### src/rtl/rx_access_code_corr.sv
// rx_access_code_corr: sliding access-code correlator with search window, trailer and header timing.
// Build option: define ACCORR_PEAK_HOLD_EN to hold a threshold hit for one bit and keep the better peak.
module rx_access_code_corr #(
  parameter int SW_W  = 64,
  parameter int WIN_W = 10
) (
  input  logic             clk_6M,
  input  logic             rstz,
  input  logic             p_1us,
  input  logic             rxbit,
  input  logic             corr_en,
  input  logic [SW_W-1:0]  regi_syncword,
  input  logic [6:0]       regi_corr_thresh,
  input  logic [WIN_W-1:0] regi_win_us,
  output logic [6:0]       corr_score,
  output logic             sync_det_p,
  output logic             rx_trailer_st_p,
  output logic             rx_header_st_p,
  output logic             search_timeout_p,
  output logic             corr_busy
);

  // state   | meaning
  // IDLE    | disarmed; arming clears shift register, fill and window count
  // SEARCH  | shifting bits, looking for a threshold hit inside the window
  // PEAK    | (peak-hold build) hit held for one bit to see if the next is better
  // TRAILER | sync found; counting the 4 trailer bits
  // DONE    | detection or timeout reported; waits for corr_en to drop
  typedef enum logic [2:0] {
    IDLE    = 3'd0,
    SEARCH  = 3'd1,
`ifdef ACCORR_PEAK_HOLD_EN
    PEAK    = 3'd2,
`endif
    TRAILER = 3'd3,
    DONE    = 3'd4
  } state_t;

  localparam logic [6:0] FULL = 7'(SW_W);

  state_t            state;
  logic [SW_W-1:0]   shreg;
  logic [SW_W-1:0]   shreg_nx;
  logic [SW_W-1:0]   diff;
  logic [6:0]        mism;
  logic [6:0]        score_nx;
  logic [6:0]        fill;
  logic [WIN_W-1:0]  win_cnt;
  logic [1:0]        trl_cnt;
  logic              eval_q;
  logic              in_search;
  logic              shift_en;
  logic              fill_full;
  logic              thr_hit;
  logic              win_end;
`ifdef ACCORR_PEAK_HOLD_EN
  logic [6:0]        peak_score;
`endif

  assign shreg_nx = {rxbit, shreg[SW_W-1:1]};
  assign diff     = shreg_nx ^ regi_syncword;

  always_comb begin
    mism = '0;
    for (int i = 0; i < SW_W; i++) begin
      mism = mism + {6'd0, diff[i]};
    end
    score_nx = FULL - mism;
  end

`ifdef ACCORR_PEAK_HOLD_EN
  assign in_search = (state == SEARCH) || (state == PEAK);
`else
  assign in_search = (state == SEARCH);
`endif

  assign shift_en  = p_1us && corr_en && in_search;
  assign fill_full = (fill == FULL);
  // eval_q marks the clock where the freshly registered score is judged
  assign thr_hit   = eval_q && fill_full && (corr_score >= regi_corr_thresh);
  assign win_end   = eval_q && (win_cnt >= regi_win_us);

  always_ff @(posedge clk_6M) begin
    if (rstz) begin
      state            <= IDLE;
      shreg            <= '0;
      fill             <= '0;
      win_cnt          <= '0;
      trl_cnt          <= '0;
      eval_q           <= 1'b0;
      corr_score       <= '0;
      sync_det_p       <= 1'b0;
      rx_trailer_st_p  <= 1'b0;
      rx_header_st_p   <= 1'b0;
      search_timeout_p <= 1'b0;
      corr_busy        <= 1'b0;
`ifdef ACCORR_PEAK_HOLD_EN
      peak_score       <= '0;
`endif
    end else begin
      sync_det_p       <= 1'b0;
      rx_trailer_st_p  <= 1'b0;
      rx_header_st_p   <= 1'b0;
      search_timeout_p <= 1'b0;
      eval_q           <= 1'b0;

      if (shift_en) begin
        shreg      <= shreg_nx;
        corr_score <= score_nx;
        eval_q     <= 1'b1;
        if (!fill_full) fill <= fill + 7'd1;
        if (win_cnt < regi_win_us) win_cnt <= win_cnt + WIN_W'(1);
      end

      if (!corr_en) begin
        state     <= IDLE;
        corr_busy <= 1'b0;
      end else begin
        case (state)
          IDLE: begin
            shreg     <= '0;
            fill      <= '0;
            win_cnt   <= '0;
            trl_cnt   <= '0;
            state     <= SEARCH;
            corr_busy <= 1'b1;
          end
          SEARCH: begin
            if (thr_hit) begin
`ifdef ACCORR_PEAK_HOLD_EN
              peak_score <= corr_score;
              state      <= PEAK;
`else
              sync_det_p      <= 1'b1;
              rx_trailer_st_p <= 1'b1;
              trl_cnt         <= 2'd0;
              state           <= TRAILER;
`endif
            end else if (win_end) begin
              search_timeout_p <= 1'b1;
              state            <= DONE;
              corr_busy        <= 1'b0;
            end
          end
`ifdef ACCORR_PEAK_HOLD_EN
          PEAK: begin
            if (eval_q) begin
              sync_det_p      <= 1'b1;
              rx_trailer_st_p <= 1'b1;
              // keeping the held bit means one trailer bit is already behind us
              trl_cnt         <= (corr_score > peak_score) ? 2'd0 : 2'd1;
              state           <= TRAILER;
            end
          end
`endif
          TRAILER: begin
            if (p_1us) begin
              if (trl_cnt == 2'd3) begin
                rx_header_st_p <= 1'b1;
                state          <= DONE;
                corr_busy      <= 1'b0;
              end else begin
                trl_cnt <= trl_cnt + 2'd1;
              end
            end
          end
          DONE: begin
            corr_busy <= 1'b0;
          end
          default: begin
            state     <= IDLE;
            corr_busy <= 1'b0;
          end
        endcase
      end
    end
  end

endmodule
### config.mk
export PLATFORM = ihp-sg13g2
export DESIGN_NAME = rx_access_code_corr
export DESIGN_NICKNAME = d
export VERILOG_FILES = /design/src/rtl/rx_access_code_corr.sv
export SDC_FILE = /design/constraint.sdc
export NUM_CORES = 1
export LEC_CHECK = 0
export BUFFER_PORTS_ARGS = -buffer_cell sg13g2_buf_2
export CORE_MARGIN = 20
export CORE_UTILIZATION = 46
export CTS_CLUSTER_SIZE = 4
export DETAILED_ROUTE_END_ITERATION = 8
export PLACE_DENSITY = 0.69
export SETUP_SLACK_MARGIN = 0.2
export SYNTH_ARGS = -nofsm -noshare
export SYNTH_HDL_FRONTEND = slang
export SYNTH_SLANG_ARGS = --single-unit
### constraint.sdc
create_clock -name clk_6M -period 3.8 [get_ports clk_6M]
set_input_delay 0.19 -clock clk_6M [delete_from_list [all_inputs] [get_ports clk_6M]]
set_output_delay 0.19 -clock clk_6M [all_outputs]
set_load 0.02 [all_outputs]
### ihp-sg13g2_excerpts/config.mk
# Excerpt of ihp-sg13g2/config.mk
# A value set with ?= is a default, which the design's own settings replace.
export DONT_USE_CELLS += \
sg13g2_lgcp_1 \
sg13g2_sighold \
sg13g2_slgcp_1 \
sg13g2_dfrbp_2
export CORE_MARGIN ?= 17.5
export PLACE_DENSITY ?= 0.65
export MIN_ROUTING_LAYER    ?= Metal2
export MAX_ROUTING_LAYER    ?= Metal5
### ihp-sg13g2_excerpts/tech.lef
# Excerpt of ihp-sg13g2/lef/sg13g2_tech.lef
LAYER Metal2
  TYPE ROUTING ;
  DIRECTION VERTICAL ;
  PITCH 0.48 ;
  WIDTH 0.20 ;
END Metal2
LAYER Metal3
  TYPE ROUTING ;
  DIRECTION HORIZONTAL ;
  PITCH 0.42 ;
  WIDTH 0.20 ;
END Metal3
LAYER Metal4
  TYPE ROUTING ;
  DIRECTION VERTICAL ;
  PITCH 0.48 ;
  WIDTH 0.20 ;
END Metal4
LAYER Metal5
  TYPE ROUTING ;
  DIRECTION HORIZONTAL ;
  PITCH 0.42 ;
  WIDTH 0.20 ;
END Metal5
# Excerpt of ihp-sg13g2/lef/sg13g2_stdcell.lef
SITE CoreSite
  CLASS CORE ;
  SIZE 0.48 BY 3.78 ;
END CoreSite
### ihp-sg13g2_excerpts/setRC.tcl
# Excerpt of ihp-sg13g2/setRC.tcl
# Resistance in kohm and capacitance in pF, per um of wire. Final timing uses extracted values instead.
set_layer_rc -layer Metal2 -resistance 2.53519E-03 -capacitance 1.69121E-04
set_layer_rc -layer Metal3 -resistance 1.54329E-03 -capacitance 1.82832E-04
set_layer_rc -layer Metal4 -resistance 6.31424E-04 -capacitance 1.66454E-04
set_layer_rc -layer Metal5 -resistance 6.84051E-04 -capacitance 8.57431E-05
set_wire_rc -signal -resistance 2.07259E-03 -capacitance 1.73072E-04
set_wire_rc -clock -resistance 2.48603E-03 -capacitance 1.44812E-04
### ihp-sg13g2_excerpts/cells.lib
/* Parts of the Liberty data used for synthesis and timing (excerpt, values as in the source).
   Cells: for some kinds of gate, the type with the most instances after synthesis of the first run.
   It also covers part of the worst setup path after layout of the first run. Delay tables are given
   for some arcs of that path, cut to the rows and columns near its slews and loads. Where several
   tables fit an arc's edges, the slowest sets its delay; tables that set no delay on this path are
   left out. Other cells, attributes and tables are omitted. */
/* ihp-sg13g2/lib/sg13g2_stdcell_typ_1p20V_25C.lib */
library (sg13g2_stdcell_typ_1p20V_25C) {
  delay_model : table_lookup;
  capacitive_load_unit (1,pf);
  leakage_power_unit : "1pW";
  time_unit : "1ns";
  voltage_unit : "1V";
  nom_temperature : 25;
  nom_voltage : 1.2;
  operating_conditions (sg13g2_stdcell_typ_1p20V_25C) {
    process : 1;
    temperature : 25;
    voltage : 1.2;
  }
  lu_table_template (TIMING_DELAY_7x7ds1) {
    variable_1 : input_net_transition;
    variable_2 : total_output_net_capacitance;
  }
  cell (sg13g2_a21oi_1) {
    area : 9.072;
    cell_leakage_power : 114.477;
    pin (Y) {
      direction : "output";
      function : "!((A1*A2)+B1)";
      max_capacitance : 0.3;
    }
    pin (A1) {
      direction : "input";
      capacitance : 0.00301392;
    }
    pin (A2) {
      direction : "input";
      capacitance : 0.00304949;
    }
    pin (B1) {
      direction : "input";
      capacitance : 0.00287829;
    }
  }
  cell (sg13g2_a21oi_2) {
    area : 14.5152;
    pin (Y) {
      direction : "output";
      function : "!((A1*A2)+B1)";
      max_capacitance : 0.6;
      timing () {
        related_pin : "A1";
        timing_sense : negative_unate;
        timing_type : combinational;
        cell_fall (TIMING_DELAY_7x7ds1) {
          index_1 ("0.0186, 0.0966");
          index_2 ("0.001, 0.0468");
          values ( \
            "0.0360945, 0.133629", \
            "0.0637239, 0.17566" \
          );
        }
      }
    }
    pin (A1) {
      direction : "input";
      capacitance : 0.00581304;
    }
    pin (A2) {
      direction : "input";
      capacitance : 0.00608028;
    }
    pin (B1) {
      direction : "input";
      capacitance : 0.00564011;
    }
  }
  cell (sg13g2_and4_1) {
    area : 14.5152;
    pin (X) {
      direction : "output";
      function : "(A*B*C*D)";
      max_capacitance : 0.3;
      timing () {
        related_pin : "C";
        timing_sense : positive_unate;
        timing_type : combinational;
        cell_rise (TIMING_DELAY_7x7ds1) {
          index_1 ("0.0186, 0.0966, 0.174");
          index_2 ("0.001, 0.0234");
          values ( \
            "0.135677, 0.218892", \
            "0.163985, 0.247489", \
            "0.185561, 0.270213" \
          );
        }
      }
    }
    pin (A) {
      direction : "input";
      capacitance : 0.00236977;
    }
    pin (B) {
      direction : "input";
      capacitance : 0.00249579;
    }
    pin (C) {
      direction : "input";
      capacitance : 0.00249119;
    }
    pin (D) {
      direction : "input";
      capacitance : 0.00249915;
    }
  }
  cell (sg13g2_buf_2) {
    area : 9.072;
    pin (X) {
      direction : "output";
      function : "A";
      max_capacitance : 0.6;
      timing () {
        related_pin : "A";
        timing_sense : positive_unate;
        timing_type : combinational;
        cell_rise (TIMING_DELAY_7x7ds1) {
          index_1 ("0.0186, 0.0966, 0.174");
          index_2 ("0.001, 0.0468, 0.078");
          values ( \
            "0.0560683, 0.126202, 0.169967", \
            "0.0935084, 0.164723, 0.20844", \
            "0.117733, 0.190429, 0.234213" \
          );
        }
      }
    }
    pin (A) {
      direction : "input";
      capacitance : 0.00261926;
    }
  }
  cell (sg13g2_dfrbpq_1) {
    area : 48.9888;
    pin (Q) {
      direction : "output";
      function : "IQ";
      max_capacitance : 0.3;
      timing () {
        related_pin : "CLK";
        timing_sense : non_unate;
        timing_type : rising_edge;
        cell_rise (TIMING_DELAY_7x7ds1) {
          index_1 ("0.0186, 0.0966");
          index_2 ("0.001, 0.0234, 0.039");
          values ( \
            "0.156312, 0.221556, 0.264872", \
            "0.193883, 0.259702, 0.303134" \
          );
        }
      }
    }
    pin (CLK) {
      direction : "input";
      capacitance : 0.00276968;
    }
    pin (D) {
      direction : "input";
      capacitance : 0.00141962;
    }
    pin (RESET_B) {
      direction : "input";
      capacitance : 0.00508666;
    }
    ff (IQ,IQN) {
      clear : "RESET_B'";
      clocked_on : "CLK";
      next_state : "D";
    }
  }
  cell (sg13g2_nand2_1) {
    area : 7.2576;
    cell_leakage_power : 81.2456;
    pin (Y) {
      direction : "output";
      function : "!(A*B)";
      max_capacitance : 0.3;
    }
    pin (A) {
      direction : "input";
      capacitance : 0.00288593;
    }
    pin (B) {
      direction : "input";
      capacitance : 0.00297812;
    }
  }
  cell (sg13g2_nand3_1) {
    area : 9.072;
    pin (Y) {
      direction : "output";
      function : "!(A*B*C)";
      max_capacitance : 0.3;
      timing () {
        related_pin : "A";
        timing_sense : negative_unate;
        timing_type : combinational;
        cell_fall (TIMING_DELAY_7x7ds1) {
          index_1 ("0.0966, 0.174, 0.3294");
          index_2 ("0.001, 0.0234");
          values ( \
            "0.0694206, 0.217081", \
            "0.0856332, 0.252329", \
            "0.108146, 0.311207" \
          );
        }
      }
    }
    pin (A) {
      direction : "input";
      capacitance : 0.00287977;
    }
    pin (B) {
      direction : "input";
      capacitance : 0.00300949;
    }
    pin (C) {
      direction : "input";
      capacitance : 0.00297917;
    }
  }
  cell (sg13g2_xnor2_1) {
    area : 14.5152;
    cell_leakage_power : 194.767;
    pin (Y) {
      direction : "output";
      function : "!(A^B)";
      max_capacitance : 0.3;
    }
    pin (A) {
      direction : "input";
      capacitance : 0.00562179;
    }
    pin (B) {
      direction : "input";
      capacitance : 0.00508831;
    }
  }
  cell (sg13g2_xor2_1) {
    area : 14.5152;
    pin (X) {
      direction : "output";
      function : "(A^B)";
      max_capacitance : 0.3;
      timing () {
        related_pin : "A";
        timing_sense : positive_unate;
        timing_type : combinational;
        when : "!B";
        cell_rise (TIMING_DELAY_7x7ds1) {
          index_1 ("0.0186, 0.0966, 0.174, 0.3294");
          index_2 ("0.001, 0.0234");
          values ( \
            "0.0718354, 0.20564", \
            "0.108702, 0.241829", \
            "0.133612, 0.266107", \
            "0.170334, 0.302101" \
          );
        }
      }
    }
    pin (A) {
      direction : "input";
      capacitance : 0.00574527;
    }
    pin (B) {
      direction : "input";
      capacitance : 0.00513561;
    }
  }
}
Cells and area after synthesis of the first run, for the excerpt's cell types:

Instances and area
* nand2_1: number 193, total area 1400.7 um^2
* xnor2_1: number 142, total area 2061.2 um^2
* a21oi_1: number 105, total area 952.6 um^2
* dfrbpq_1: number 97, total area 4751.9 um^2
* xor2_1: number 62, total area 899.9 um^2
* nand3_1: number 32, total area 290.3 um^2
* and4_1: number 9, total area 130.6 um^2
* a21oi_2: number 3, total area 43.5 um^2
* types not in the excerpt (23): number 431, total area 4136.3 um^2
* all cells: number 1074, total area 14667.1 um^2

Worst setup path after layout of the first run, arc by arc:

With extracted wires. A load is pins plus wire; the timer also models wire resistance, so a delay can differ from the table's value at that load.

* path kind: register to register
* launch clock arrival: 0.2943 ns

Arc by arc
* dfrbpq_1: pins CLK to Q, transitions rise to rise, input wire delay 0.0000 ns, input transition 0.0309 ns, output load 0.0140 pF, cell delay 0.2000 ns, output arrival 0.4943 ns
* xor2_1: pins B to X, transitions rise to rise, input wire delay 0.0001 ns, input transition 0.0652 ns, output load 0.0201 pF, cell delay 0.2040 ns, output arrival 0.6984 ns
* xor2_1: pins A to X, transitions rise to rise, input wire delay 0.0003 ns, input transition 0.1876 ns, output load 0.0062 pF, cell delay 0.1674 ns, output arrival 0.8661 ns
* xnor2_1: pins B to Y, transitions rise to rise, input wire delay 0.0000 ns, input transition 0.0897 ns, output load 0.0204 pF, cell delay 0.1938 ns, output arrival 1.0600 ns
* buf_1: pins A to X, transitions rise to rise, input wire delay 0.0004 ns, input transition 0.1975 ns, output load 0.0075 pF, cell delay 0.1277 ns, output arrival 1.1880 ns
* a21oi_2: pins A1 to Y, transitions rise to fall, input wire delay 0.0001 ns, input transition 0.0448 ns, output load 0.0089 pF, cell delay 0.0631 ns, output arrival 1.2512 ns
* a221oi_1: pins B2 to Y, transitions fall to rise, input wire delay 0.0001 ns, input transition 0.0485 ns, output load 0.0045 pF, cell delay 0.1499 ns, output arrival 1.4011 ns
* buf_2: pins A to X, transitions rise to rise, input wire delay 0.0000 ns, input transition 0.1248 ns, output load 0.0119 pF, cell delay 0.1194 ns, output arrival 1.5206 ns
* xor2_1: pins A to X, transitions rise to rise, input wire delay 0.0002 ns, input transition 0.0389 ns, output load 0.0065 pF, cell delay 0.1142 ns, output arrival 1.6349 ns
* xnor2_1: pins B to Y, transitions rise to rise, input wire delay 0.0000 ns, input transition 0.0832 ns, output load 0.0151 pF, cell delay 0.1583 ns, output arrival 1.7933 ns
* xor2_1: pins A to X, transitions rise to rise, input wire delay 0.0001 ns, input transition 0.1578 ns, output load 0.0074 pF, cell delay 0.1662 ns, output arrival 1.9596 ns
* xnor2_1: pins A to Y, transitions rise to rise, input wire delay 0.0001 ns, input transition 0.0955 ns, output load 0.0186 pF, cell delay 0.1889 ns, output arrival 2.1485 ns
* nand3_1: pins A to Y, transitions rise to fall, input wire delay 0.0002 ns, input transition 0.1804 ns, output load 0.0155 pF, cell delay 0.1953 ns, output arrival 2.3440 ns
* buf_1: pins A to X, transitions fall to fall, input wire delay 0.0001 ns, input transition 0.1679 ns, output load 0.0078 pF, cell delay 0.1214 ns, output arrival 2.4656 ns
* a21o_1: pins A1 to X, transitions fall to fall, input wire delay 0.0001 ns, input transition 0.0375 ns, output load 0.0074 pF, cell delay 0.1176 ns, output arrival 2.5832 ns
* a21o_1: pins B1 to X, transitions fall to fall, input wire delay 0.0001 ns, input transition 0.0403 ns, output load 0.0071 pF, cell delay 0.1168 ns, output arrival 2.7001 ns
* nand4_1: pins B to Y, transitions fall to rise, input wire delay 0.0000 ns, input transition 0.0382 ns, output load 0.0040 pF, cell delay 0.0476 ns, output arrival 2.7477 ns
* and4_2: pins A to X, transitions rise to rise, input wire delay 0.0000 ns, input transition 0.0506 ns, output load 0.0224 pF, cell delay 0.2016 ns, output arrival 2.9493 ns
* or3_1: pins A to X, transitions rise to rise, input wire delay 0.0003 ns, input transition 0.0780 ns, output load 0.0030 pF, cell delay 0.1017 ns, output arrival 3.0513 ns
* and4_1: pins C to X, transitions rise to rise, input wire delay 0.0000 ns, input transition 0.0300 ns, output load 0.0058 pF, cell delay 0.1575 ns, output arrival 3.2088 ns
* xnor2_1: pins B to Y, transitions rise to fall, input wire delay 0.0000 ns, input transition 0.0482 ns, output load 0.0099 pF, cell delay 0.0908 ns, output arrival 3.2997 ns
* or4_1: pins B to X, transitions fall to fall, input wire delay 0.0001 ns, input transition 0.0792 ns, output load 0.0063 pF, cell delay 0.2224 ns, output arrival 3.5221 ns
* a21oi_2: pins A1 to Y, transitions fall to rise, input wire delay 0.0000 ns, input transition 0.0509 ns, output load 0.0019 pF, cell delay 0.0557 ns, output arrival 3.5778 ns

* arrival: 3.5778 ns
* required time: 3.9857 ns
* setup slack: 0.4079 ns

==> summary.txt, run 1 <==
Power
  • Leak: slightly above 900 nW
  • PD cells: ~300 mW/mm²
  • Max VDD drop: about 13 mV

Detailed routing
  • Metal3 wire len: about 11000 µm
  • Drt wl/cell: between 20 and 25 µm
  • Vias/cell: 5.58
  • Drt pass-1 iters: 4
  • Vias: 7433
  • Metal2 wire length: roughly 15000 µm
  • DR top layer: Metal5
  • WL Metal4: a little under 500 µm
  • Iter 0 DRT Violations: around 260
  • DRT Wirelength: 26700 µm
  • DRC viols: 0
  • Routed Antenna Nets: 0

Floorplan
  • Initial Util: 0.474
  • Tapcell Cnt: 0
  • Die width: roughly 220 µm
  • Height of the chip: 219 µm
  • # IOs: 98
  • Die footprint: between 0.04 and 0.05 mm²
  • Core box area: about 0.031 mm²
  • # rows: 46

Synthesis
  • Cell Area, Synth: approximately 0.015 mm²
  • Synth warnings: 1
  • Cells after synthesis: 1074
  • Syn Area/Cell: between 10 and 15 µm²
  • Most frequent cell after synthesis: nand2_1
  • Most frequent cells after synthesis: nand2_1, xnor2_1, a21oi_1
  • Part of the Yosys area used for sequential elements: 0.324
  • Top FF cell, synth: dfrbpq_1
  • Top-area cell type share of the netlist area: 0.324
  • Largest cells by area after synthesis: dfrbpq_1, xnor2_1, nand2_1
  • Synth area leader: dfrbpq_1
  • #FFs+latches synth: 97
  • Unique masters post-synth: 31

Clocking
  • Clock Tree Root: buf_8
  • Clock latency on the worst-skew pair: between 0.3 and 0.4 ns
  • H-tree depth: 4
  • Clk buf depth: 2
  • Clock-pin slew on the worst setup and hold paths: about 0.03 ns
  • Clock buffer count from CTS: 17
  • TritonCTS clock tree: done
  • CTS Sinks: 97

Place
  • Placed Cells: 1266
  • DP Wirelength: 21300 µm
  • # port buffers: slightly below 100
  • Placer congestion estimate: between 0.5 and 0.6

Cells and area
  • Area grow syn2layout: 18.3%
  • Fillers: approximately 1800
  • Share of post-route cells with drive strength above 1: 0.0976
  • Diodes inserted: 0
  • Final std cells w/o fill: approximately 1300
  • Final #Nets: between 1000 and 1500

Critical path
  • Cell-by-cell trace of the critical path: xor2_1 > xor2_1 > xnor2_1 > buf_1 > a21oi_2 > a221oi_1 > buf_2 > xor2_1 > xnor2_1 > xor2_1 > xnor2_1 > nand3_1 > buf_1 > a21o_1 > a21o_1 > nand4_1 > and4_2 > or3_1 > and4_1 > xnor2_1 > or4_1 > a21oi_2
  • CP arrival: 3.58 ns
  • Worst setup EP type: flip-flop
  • Crit path largest cell delay: 0.22 ns
  • CP Data Required Time: roughly 4.0 ns
  • Crit-path slowest cell: or4_1
  • Worst setup SP type: flip-flop
  • Crit Path Class: reg -> reg
  • CP Max Fanout: 5

STA
  • Fin Clk Skew: between 0.015 and 0.02 ns
  • Slew Viols, Final: 0
  • RSZ-0062 raised after global routing: no
  • WHS: just under 0.09 ns
  • Setup TNS: 0 ns
  • Finish-stage setup viols: 0
  • Pins over their fanout limit: 1
  • Final Hold Viols: 0
  • Tmin final: approximately 3.4 ns
  • Final period util: 0.893
  • Worst slew margin: 0.741
  • Highest clock rate: 295 MHz
  • Worst-Margin Slew: ~0.65 ns

Global route
  • Congestion Overflow GR: 0
  • Number of global-route vias before repair: around 7600
  • Pin count of the biggest net entering global routing: 17
  • Initial antenna violation count: 0
  • GRT Util Overall: 0.0746
  • Global-route wire length before repair: 43400 µm

Hold path
  • Hold Crit Class: in -> reg

Status
  • Violated checks: fanout limit
  • Status: finished with violations

Job
  • Max Cap Viol: 0
layer usage:
metal   vias up  global-route usage
Metal1     4127                   -
Metal2     3211               0.186
Metal5        -                   0
Metal3       93               0.120
Metal4        2                   0
final timing paths:
path	start	to	slack [ns]	cells after the start
worst max register to register	shreg[30]	corr_score[6]	0.41	22
worst min register to register	win_cnt[9]	win_cnt[9]	0.30	2
worst max-delay path	shreg[30]	corr_score[6]	0.41	22
worst min-delay path	rxbit	shreg[63]	0.09	3
sequential cells by signal, indices dropped and copies added, names as in the netlist:
register and flops:
shreg 63, win_cnt 10, corr_score 7, fill 7, state 3, trl_cnt 2
corr_busy 1, eval_q 1, rx_header_st_p 1, rx_trailer_st_p 1, search_timeout_p 1
layout make-up:
cell class / instances / area, µm² / share of cell area
multi-input cells: 918 / 9550 / 0.551
clock inverters: 15 / 81.6 / 0.00470
flip-flops and latches: 97 / 4750 / 0.274
repair buffers: 169 / 1410 / 0.0812
clock buffers: 17 / 749 / 0.0432
tie cells: 97 / 704 / 0.0406
inverters: 19 / 103 / 0.00596
stage by stage:
| stage | worst slack (ns) | instance area, µm² | total power [mW] | utilization |
|---|---|---|---|---|
| 2_1_floorplan | 0.533 | 15400 | 3.85 | - |
| 3_3_place_gp | 0.341 | 16200 | 4.16 | 0.524 |
| 3_5_place_dp | 0.168 | 16200 | 4.21 | 0.524 |
| 4_1_cts | 0.237 | 17100 | 5.21 | 0.552 |
| 5_1_grt | 0.156 | 17400 | 5.69 | 0.560 |
| 6_report | 0.408 | 17400 | 5.27 | 0.560 |
layout by cell type (no fill, tap or decap):
master    instances
xnor2_1         142
nor3_2            2
a221oi_1         12
nor2_1           74
or4_1             8
and2_1           27
nor4_1            8
nor3_1           19
nand4_1          24
a21oi_2           4
buf_1            68
and4_2            1
nand2_2           2
nand2b_1         23
a21o_1           37
o21ai_1          48
buf_8             1
and3_1            8
a22oi_1          14
tiehi            97
dfrbpq_1         97
buf_16           16
nand3_1          32
or3_1            10
xor2_1           62
nor4_2            3
nor2b_1          18
and4_1            8
nand3b_1          4
a21oi_1         104
or2_1            25
buf_2           101
mux2_1            7
nand2_1         192
inv_1            34
worst max-delay path: cells and delay by family, from the launching register on:
kind | cells | cell delay (ns)
simple gates | 6 | 0.93
buf+inv | 3 | 0.37
xor+xnor | 8 | 1.28
compound gates | 5 | 0.51
flops | 1 | 0.20
power breakdown:
group          internal [mW]  total [mW]  switching [mW]
sequential              1.40        1.41         0.00862
clock                  0.643       0.975           0.331
combinational           1.36        2.89            1.53
total                   3.40        5.27            1.87
cell families after synthesis:
logic type             synth area share
AO/OA/AOI/OAI                     0.152
multiplexers                    0.00866
AND/OR/NAND/NOR                   0.286
other                          0.000495
flip-flops                        0.324
buffers and inverters            0.0273
XOR/XNOR                          0.202
what timing repair did:
item,in CTS,in global routing
hold buffers,0,0
gates resized for setup,0,7
pin swaps,2,24
setup endpoints to repair,1,4
gates cloned,0,0
hold endpoints to repair,0,0
setup buffers,3,31
Power figures use the tool's default switching activity.
==> run 2: changes to the inputs <==
--- a/config.mk
+++ b/config.mk
@@ -6,11 +6,10 @@
 export NUM_CORES = 1
 export LEC_CHECK = 0
 export BUFFER_PORTS_ARGS = -buffer_cell sg13g2_buf_2
-export CORE_MARGIN = 20
 export CORE_UTILIZATION = 46
 export CTS_CLUSTER_SIZE = 4
 export DETAILED_ROUTE_END_ITERATION = 8
-export PLACE_DENSITY = 0.69
+export PLACE_DENSITY_LB_ADDON = 0.3
 export SETUP_SLACK_MARGIN = 0.2
 export SYNTH_ARGS = -nofsm -noshare
 export SYNTH_HDL_FRONTEND = slang
==> run 2 against run 1 <==
  * The run still ends with fanout limit unresolved
  * Clock power increased by 0.9%
  * Final area increased by 0.87%
  * Register-to-register slack got worse by 0.09 ns
  * Largest power group unchanged
==> summary.txt, run 2 (synthesis results as in run 1) <==
Clocking
  • Clock Tree Root: buf_8
  • CTS Sinks: 97 (unchanged)
  • CTS hold repair buffers: 0 (unchanged)
  • Clock latency on the worst-skew pair: 0.30 ns (about the same)
  • Clock buffer count from CTS: 17 (unchanged)
  • Clock-pin slew on the worst setup and hold paths: 0.03 ns (about the same)
  • TritonCTS clock tree: done
  • Clk buf depth: 2 (unchanged)
  • H-tree depth: 4 (unchanged)

Critical path
  • Worst setup SP type: flip-flop
  • FF-to-FF Start: shreg[4]
  • Worst setup EP type: flip-flop
  • CP Max Fanout: 5 (unchanged)
  • Worst R2R Path Depth: 22 (unchanged)
  • Crit Path Class: reg -> reg
  • CP startpoint: shreg[4]
  • R2R Setup Slk: 0.32 ns (-0.09 ns)
  • CP arrival: 3.66 ns (+0.08 ns)
  • CP Data Required Time: 3.98 ns (about the same)
  • Reg-to-reg critical path endpoint: corr_score[6]

Place
  • # port buffers: 97 (unchanged)
  • Placer congestion estimate: 0.491 (-3.6%)
  • Post-DP Area: 0.0162 mm² (about the same)
  • DP Wirelength: 21000 µm (-1.5%)

Cells and area
  • Area grow syn2layout: 19.3%
  • Share of post-route cells with drive strength above 1: 0.105 (+0.00782)
  • Final #Nets: 1420 (+1.1%)
  • Max FFs per register: 63 (unchanged)
  • Diodes inserted: 0 (unchanged)
  • Most frequent cells in the layout: nand2_1, xnor2_1, buf_2
  • Reg with most FFs: shreg
  • Fillers: 1783 (-2.2%)
  • Design area: 0.0175 mm² (+0.87%)
  • Multi-input logic area: 0.00959 mm² (+0.32%)
  • Most common cell after layout, fill and taps aside: nand2_1
  • Reg area: 0.00475 mm² (unchanged)
  • Largest registers: shreg (63), win_cnt (10)

Floorplan
  • Die footprint: 0.0456 mm² (-4.5%)
  • # IOs: 98 (unchanged)
  • Core box area: 0.0310 mm² (unchanged)
  • Die width: 214 µm (-2.3%)
  • Initial Util: 0.474 (unchanged)
  • # rows: 46 (unchanged)
  • Height of the chip: 214 µm (-2.3%)
  • Tapcell Cnt: 0 (unchanged)

Detailed routing
  • Vias/cell: 5.61 (+0.48%)
  • Drt wl/cell: 19.8 µm (-1.3%)
  • Iter 0 DRT Violations: 490 (+92%)
  • DRT Wirelength: 26600 µm (-0.19%)
  • Vias: 7553 (+1.6%)
  • Drt pass-1 iters: 4 (unchanged)
  • DRC viols: 0 (unchanged)
  • Routed Antenna Nets: 0 (unchanged)

STA
  • WHS: 0.0791 ns (-0.00828 ns)
  • Tmin final: 3.48 ns (+0.0862 ns)
  • Highest clock rate: 287 MHz (-2.5%)
  • Pins over their fanout limit: 1 (unchanged)
  • Setup TNS: 0 ns (unchanged)
  • Finish-stage setup viols: 0 (unchanged)
  • Final Hold Viols: 0 (unchanged)
  • Fin Clk Skew: 0.00419 ns (-0.0155 ns)
  • Worst-Margin Slew: 0.435 ns (-0.215 ns)
  • Worst slew margin: 0.826 (+0.0858)
  • Final period util: 0.915 (+0.0227)
  • RSZ-0062 raised after global routing: no
  • Slew Viols, Final: 0 (unchanged)

Power
  • Leak: 911 nW (-0.31%)
  • Max VDD drop: 10.3 mV (-21%)
  • PD cells: 307 mW/mm² (+1.1%)
  • Final Power: 5.37 mW (+2.0%)

Global route
  • Pin count of the biggest net entering global routing: 17 (unchanged)
  • GRT Util Overall: 0.0766 (+0.00199)
  • Congestion Overflow GR: 0 (unchanged)
  • Global-route wire length before repair: 42100 µm (-3.0%)
  • Number of global-route vias before repair: 7493 (-1.5%)
  • Initial antenna violation count: 0 (unchanged)

Status
  • Violated checks: fanout limit
  • Status: finished with violations

Hold path
  • Hold Crit Class: in -> reg
  • Hold EP: shreg[63]
  • WHS Path Cells: 3 (unchanged)
  • Min-delay src: rxbit

Job
  • Max Cap Viol: 0 (unchanged)
==> run 2: per-layer routing <==
layer,share of wire,wire length (µm),up-vias,global-route usage
Metal2,0.54,14400,3277,0.188
Metal4,0.021,548,2,0.000485
Metal5,0.00011,3,-,0
Metal3,0.44,11600,113,0.125
Metal1,-,-,4161,-
==> run 2: what timing repair did <==
| item | 4_1_cts | 5_1_grt |
|---|---|---|
| resized for setup | 0 | 13 |
| setup buffers | 0 | 50 |
| setup endpoints to repair | 0 | 4 |
==> run 2: critical path: stages (launching register included) <==
cell and delay, ns:
dfrbpq_1 0.20, xor2_1 0.21, buf_1 0.13, o21ai_1 0.13, and4_1 0.16, o21ai_1 0.17, a22oi_1 0.15, o21ai_1 0.14
buf_1 0.12, nand2_1 0.07, xnor2_1 0.16, o21ai_1 0.23, nand3_1 0.22, buf_1 0.12, a21oi_2 0.09, o21ai_1 0.10
nand3b_1 0.06, and4_2 0.22, or3_1 0.11, and4_1 0.16, xnor2_1 0.10, or4_1 0.23, a21oi_2 0.06
==> run 2: cell type report <==
class / instances / share of cell area
inverter: 19 / 0.00591
sequential: 97 / 0.271
tie: 97 / 0.0402
multi-input combinational: 918 / 0.548
timing repair buffer: 184 / 0.0874
clock buffer: 17 / 0.0428
clock inverter: 15 / 0.00466
==> run 2: metrics by stage <==
stage | worst slack (ns) | cells | util
2_1_floorplan | 0.533 | 1170 | -
3_3_place_gp | 0.350 | 1265 | 0.524
3_5_place_dp | 0.199 | 1265 | 0.524
4_1_cts | 0.216 | 1297 | 0.551
5_1_grt | 0.106 | 1347 | 0.565
6_report | 0.322 | 1347 | 0.565
==> run 2: worst max-delay path by stage <==
stage / end / slack [ns] / depth (start not counted)
detailed placement: corr_score[6] / 0.20 / 20
global placement: corr_score[6] / 0.35 / 20
finish: corr_score[6] / 0.32 / 22
CTS: corr_score[6] / 0.22 / 19
global route: corr_score[6] / 0.11 / 21
floorplan: corr_score[6] / 0.53 / 22
==> run 2: report_power, final <==
part           internal (mW)  total, mW  switching, mW
sequential              1.40       1.41        0.00756
clock                  0.643      0.984          0.340
combinational           1.38       2.98           1.60
total                   3.42       5.37           1.95
==> run 3: changes to the inputs <==
--- a/config.mk
+++ b/config.mk
@@ -6,7 +6,7 @@
 export NUM_CORES = 1
 export LEC_CHECK = 0
 export BUFFER_PORTS_ARGS = -buffer_cell sg13g2_buf_2
-export CORE_UTILIZATION = 46
+export CORE_UTILIZATION = 35
 export CTS_CLUSTER_SIZE = 4
 export DETAILED_ROUTE_END_ITERATION = 8
 export PLACE_DENSITY_LB_ADDON = 0.3
==> run 3 against run 2 <==
  * The run still ends with fanout limit unresolved
  * Via count decreased by 1.3%
  * Clock skew increased by 0.00051 ns
  * Global-route usage decreased by 1.4 points
  * Critical path depth unchanged
  * Register-to-register slack improved by 0.12 ns
  * Fmax increased by 3.6%
  * Die area increased by 26%
  * Sequential power about the same
  * Non-clock buffer count decreased by 4
  * First-iteration DRC count decreased by 44%
  * Combinational power about the same
  * Clock-buffer cell count unchanged
  * Critical endpoint unchanged
==> summary.txt, run 3 (synthesis results as in run 1) <==
Cells and area
  • Most common cell after layout, fill and taps aside: nand2_1
  • Area grow syn2layout: 18.9%
  • Largest registers: shreg (63), win_cnt (10)
  • Most frequent cells in the layout: nand2_1, xnor2_1, a21oi_1
  • Reg with most FFs: shreg
  • Max FFs per register: 63 (unchanged)
  • Fillers: 2598 (+46%)
  • Design area: 0.0174 mm² (-0.38%)
  • Final #Nets: 1416 (-0.28%)
  • Final std cells w/o fill: 1343 (-0.30%)
  • Diodes inserted: 0 (unchanged)
  • Share of post-route cells with drive strength above 1: 0.0983 (-0.00713)

STA
  • Highest clock rate: 298 MHz (+3.6%)
  • Setup TNS: 0 ns (unchanged)
  • Final Worst Setup Slack: 0.441 ns (+0.120 ns)
  • Pins over their fanout limit: 1 (unchanged)
  • Final Hold Viols: 0 (unchanged)
  • Final period util: 0.884 (-0.0315)
  • Fin Clk Skew: 0.00470 ns (+0.000512 ns)
  • Worst slew margin: 0.787 (-0.0395)
  • Finish-stage setup viols: 0 (unchanged)
  • Worst-Margin Slew: 0.534 ns (+0.0991 ns)
  • Tmin final: 3.36 ns (-0.120 ns)
  • Slew Viols, Final: 0 (unchanged)
  • RSZ-0062 raised after global routing: no

Clocking
  • CTS Sinks: 97 (unchanged)
  • H-tree depth: 4 (unchanged)
  • Clock latency on the worst-skew pair: 0.30 ns (about the same)
  • Clock-pin slew on the worst setup and hold paths: 0.03 ns (about the same)
  • TritonCTS clock tree: done
  • Clk buf depth: 2 (unchanged)
  • Clock Tree Root: buf_8
  • CTS hold repair buffers: 0 (unchanged)
  • Clock buffer count from CTS: 17 (unchanged)

Place
  • Pre-CTS setup slack: 0.204 ns (+0.00539 ns)
  • Post-DP Area: 0.0162 mm² (about the same)
  • Placer congestion estimate: 0.498 (+1.5%)
  • DP Wirelength: 21900 µm (+4.0%)
  • Placed Cells: 1267 (+0.16%)
  • # port buffers: 97 (unchanged)

Detailed routing
  • DRT Wirelength: 27200 µm (+2.1%)
  • Iter 0 DRT Violations: 275 (-44%)
  • Vias: 7458 (-1.3%)
  • Drt wl/cell: 20.2 µm (+2.4%)
  • Drt pass-1 iters: 4 (unchanged)
  • DRC viols: 0 (unchanged)
  • Vias/cell: 5.55 (-0.96%)
  • Routed Antenna Nets: 0 (unchanged)

Status
  • Violated checks: fanout limit
  • Status: finished with violations

Job
  • Max Cap Viol: 0 (unchanged)

Power
  • PD cells: 310 mW/mm² (+0.90%)
  • Final Power: 5.40 mW (+0.51%)
  • Leak: 1530 nW (+68%)
  • Max VDD drop: 22.3 mV (+120%)

Critical path
  • Worst setup EP type: flip-flop
  • Worst setup SP type: flip-flop
  • CP Data Required Time: 3.97 ns (about the same)
  • Crit Path Class: reg -> reg
  • CP arrival: 3.53 ns (-0.13 ns)
  • CP Max Fanout: 5 (unchanged)

Floorplan
  • Die width: 240 µm (+12%)
  • Die footprint: 0.0575 mm² (+26%)
  • Height of the chip: 240 µm (+12%)
  • Tapcell Cnt: 0 (unchanged)
  • Initial Util: 0.359 (-0.115)
  • Core box area: 0.0409 mm² (+32%)
  • # IOs: 98 (unchanged)
  • # rows: 53 (+15%)

Global route
  • Pin count of the biggest net entering global routing: 17 (unchanged)
  • Global-route wire length before repair: 43500 µm (+3.4%)
  • GRT Util Overall: 0.0625 (-0.0141)
  • Number of global-route vias before repair: 7584 (+1.2%)
  • Congestion Overflow GR: 0 (unchanged)
  • Initial antenna violation count: 0 (unchanged)

Hold path
  • Hold Crit Class: in -> reg
[run 3: cell count changes in the layout (fill, tap and decap cells not counted), sizes merged]
cell and change:
buf -4
[run 3: report_power, final]
group          internal, mW  total, mW  switching, mW
combinational          1.43       3.00           1.58
sequential             1.40       1.41         0.0101
clock                 0.642      0.985          0.341
[run 3: layout make-up]
cell class	instances	area, µm²	share of cell area
clock inverters	15	81.6	0.00468
inverters	19	103	0.00593
tie cells	97	704	0.0404
flip-flops and latches	97	4750	0.273
clock buffers	17	749	0.0430
repair buffers	180	1500	0.0859
multi-input cells	918	9550	0.548
[run 3: path summary, 6_finish.rpt]
kind | endpoint | from | cells past startpoint | slack [ns]
worst max-delay path | corr_score[6] | shreg[30] | 22 | 0.44
worst min-delay path | shreg[63] | rxbit | 3 | 0.08
worst max register to register | corr_score[6] | shreg[30] | 22 | 0.44
worst min register to register | corr_busy | corr_busy | 2 | 0.30
[run 3: metal layers]
layer / track usage / vias up / routed length (µm)
Metal2: 0.148 / 3220 / 14700
Metal1: - / 4155 / -
Metal4: 0.000228 / 2 / 377
Metal5: 0 / - / 12
Metal3: 0.106 / 81 / 12100
[run 3: what timing repair did]
| item | CTS | global route |
|---|---|---|
| setup buffers | 0 | 44 |
| setup endpoints to repair | 0 | 5 |
| gates resized for setup | 0 | 7 |
[run 3: per-stage QoR]
step	utilization	hold slack, ns
6_report	0.427	0.0780
5_1_grt	0.427	0.0690
4_1_cts	0.417	0.0587
3_5_place_dp	0.397	0.302
3_3_place_gp	0.397	0.283
2_1_floorplan	-	0.270
[run 3: critical path, cell delays in order (launching register included)]
cell and delay (ns):
dfrbpq_1 0.20, xor2_1 0.17, buf_1 0.13, o21ai_1 0.13, a22oi_1 0.18, o21ai_1 0.12, a221oi_1 0.17, buf_2 0.14
xor2_1 0.12, xnor2_1 0.15, xor2_1 0.16, xnor2_1 0.18, nand3_1 0.13, buf_4 0.11, and3_1 0.10, o21ai_1 0.13
nand4_1 0.13, and4_1 0.14, o21ai_1 0.11, and4_1 0.18, xnor2_1 0.09, or4_1 0.23, a21oi_2 0.06
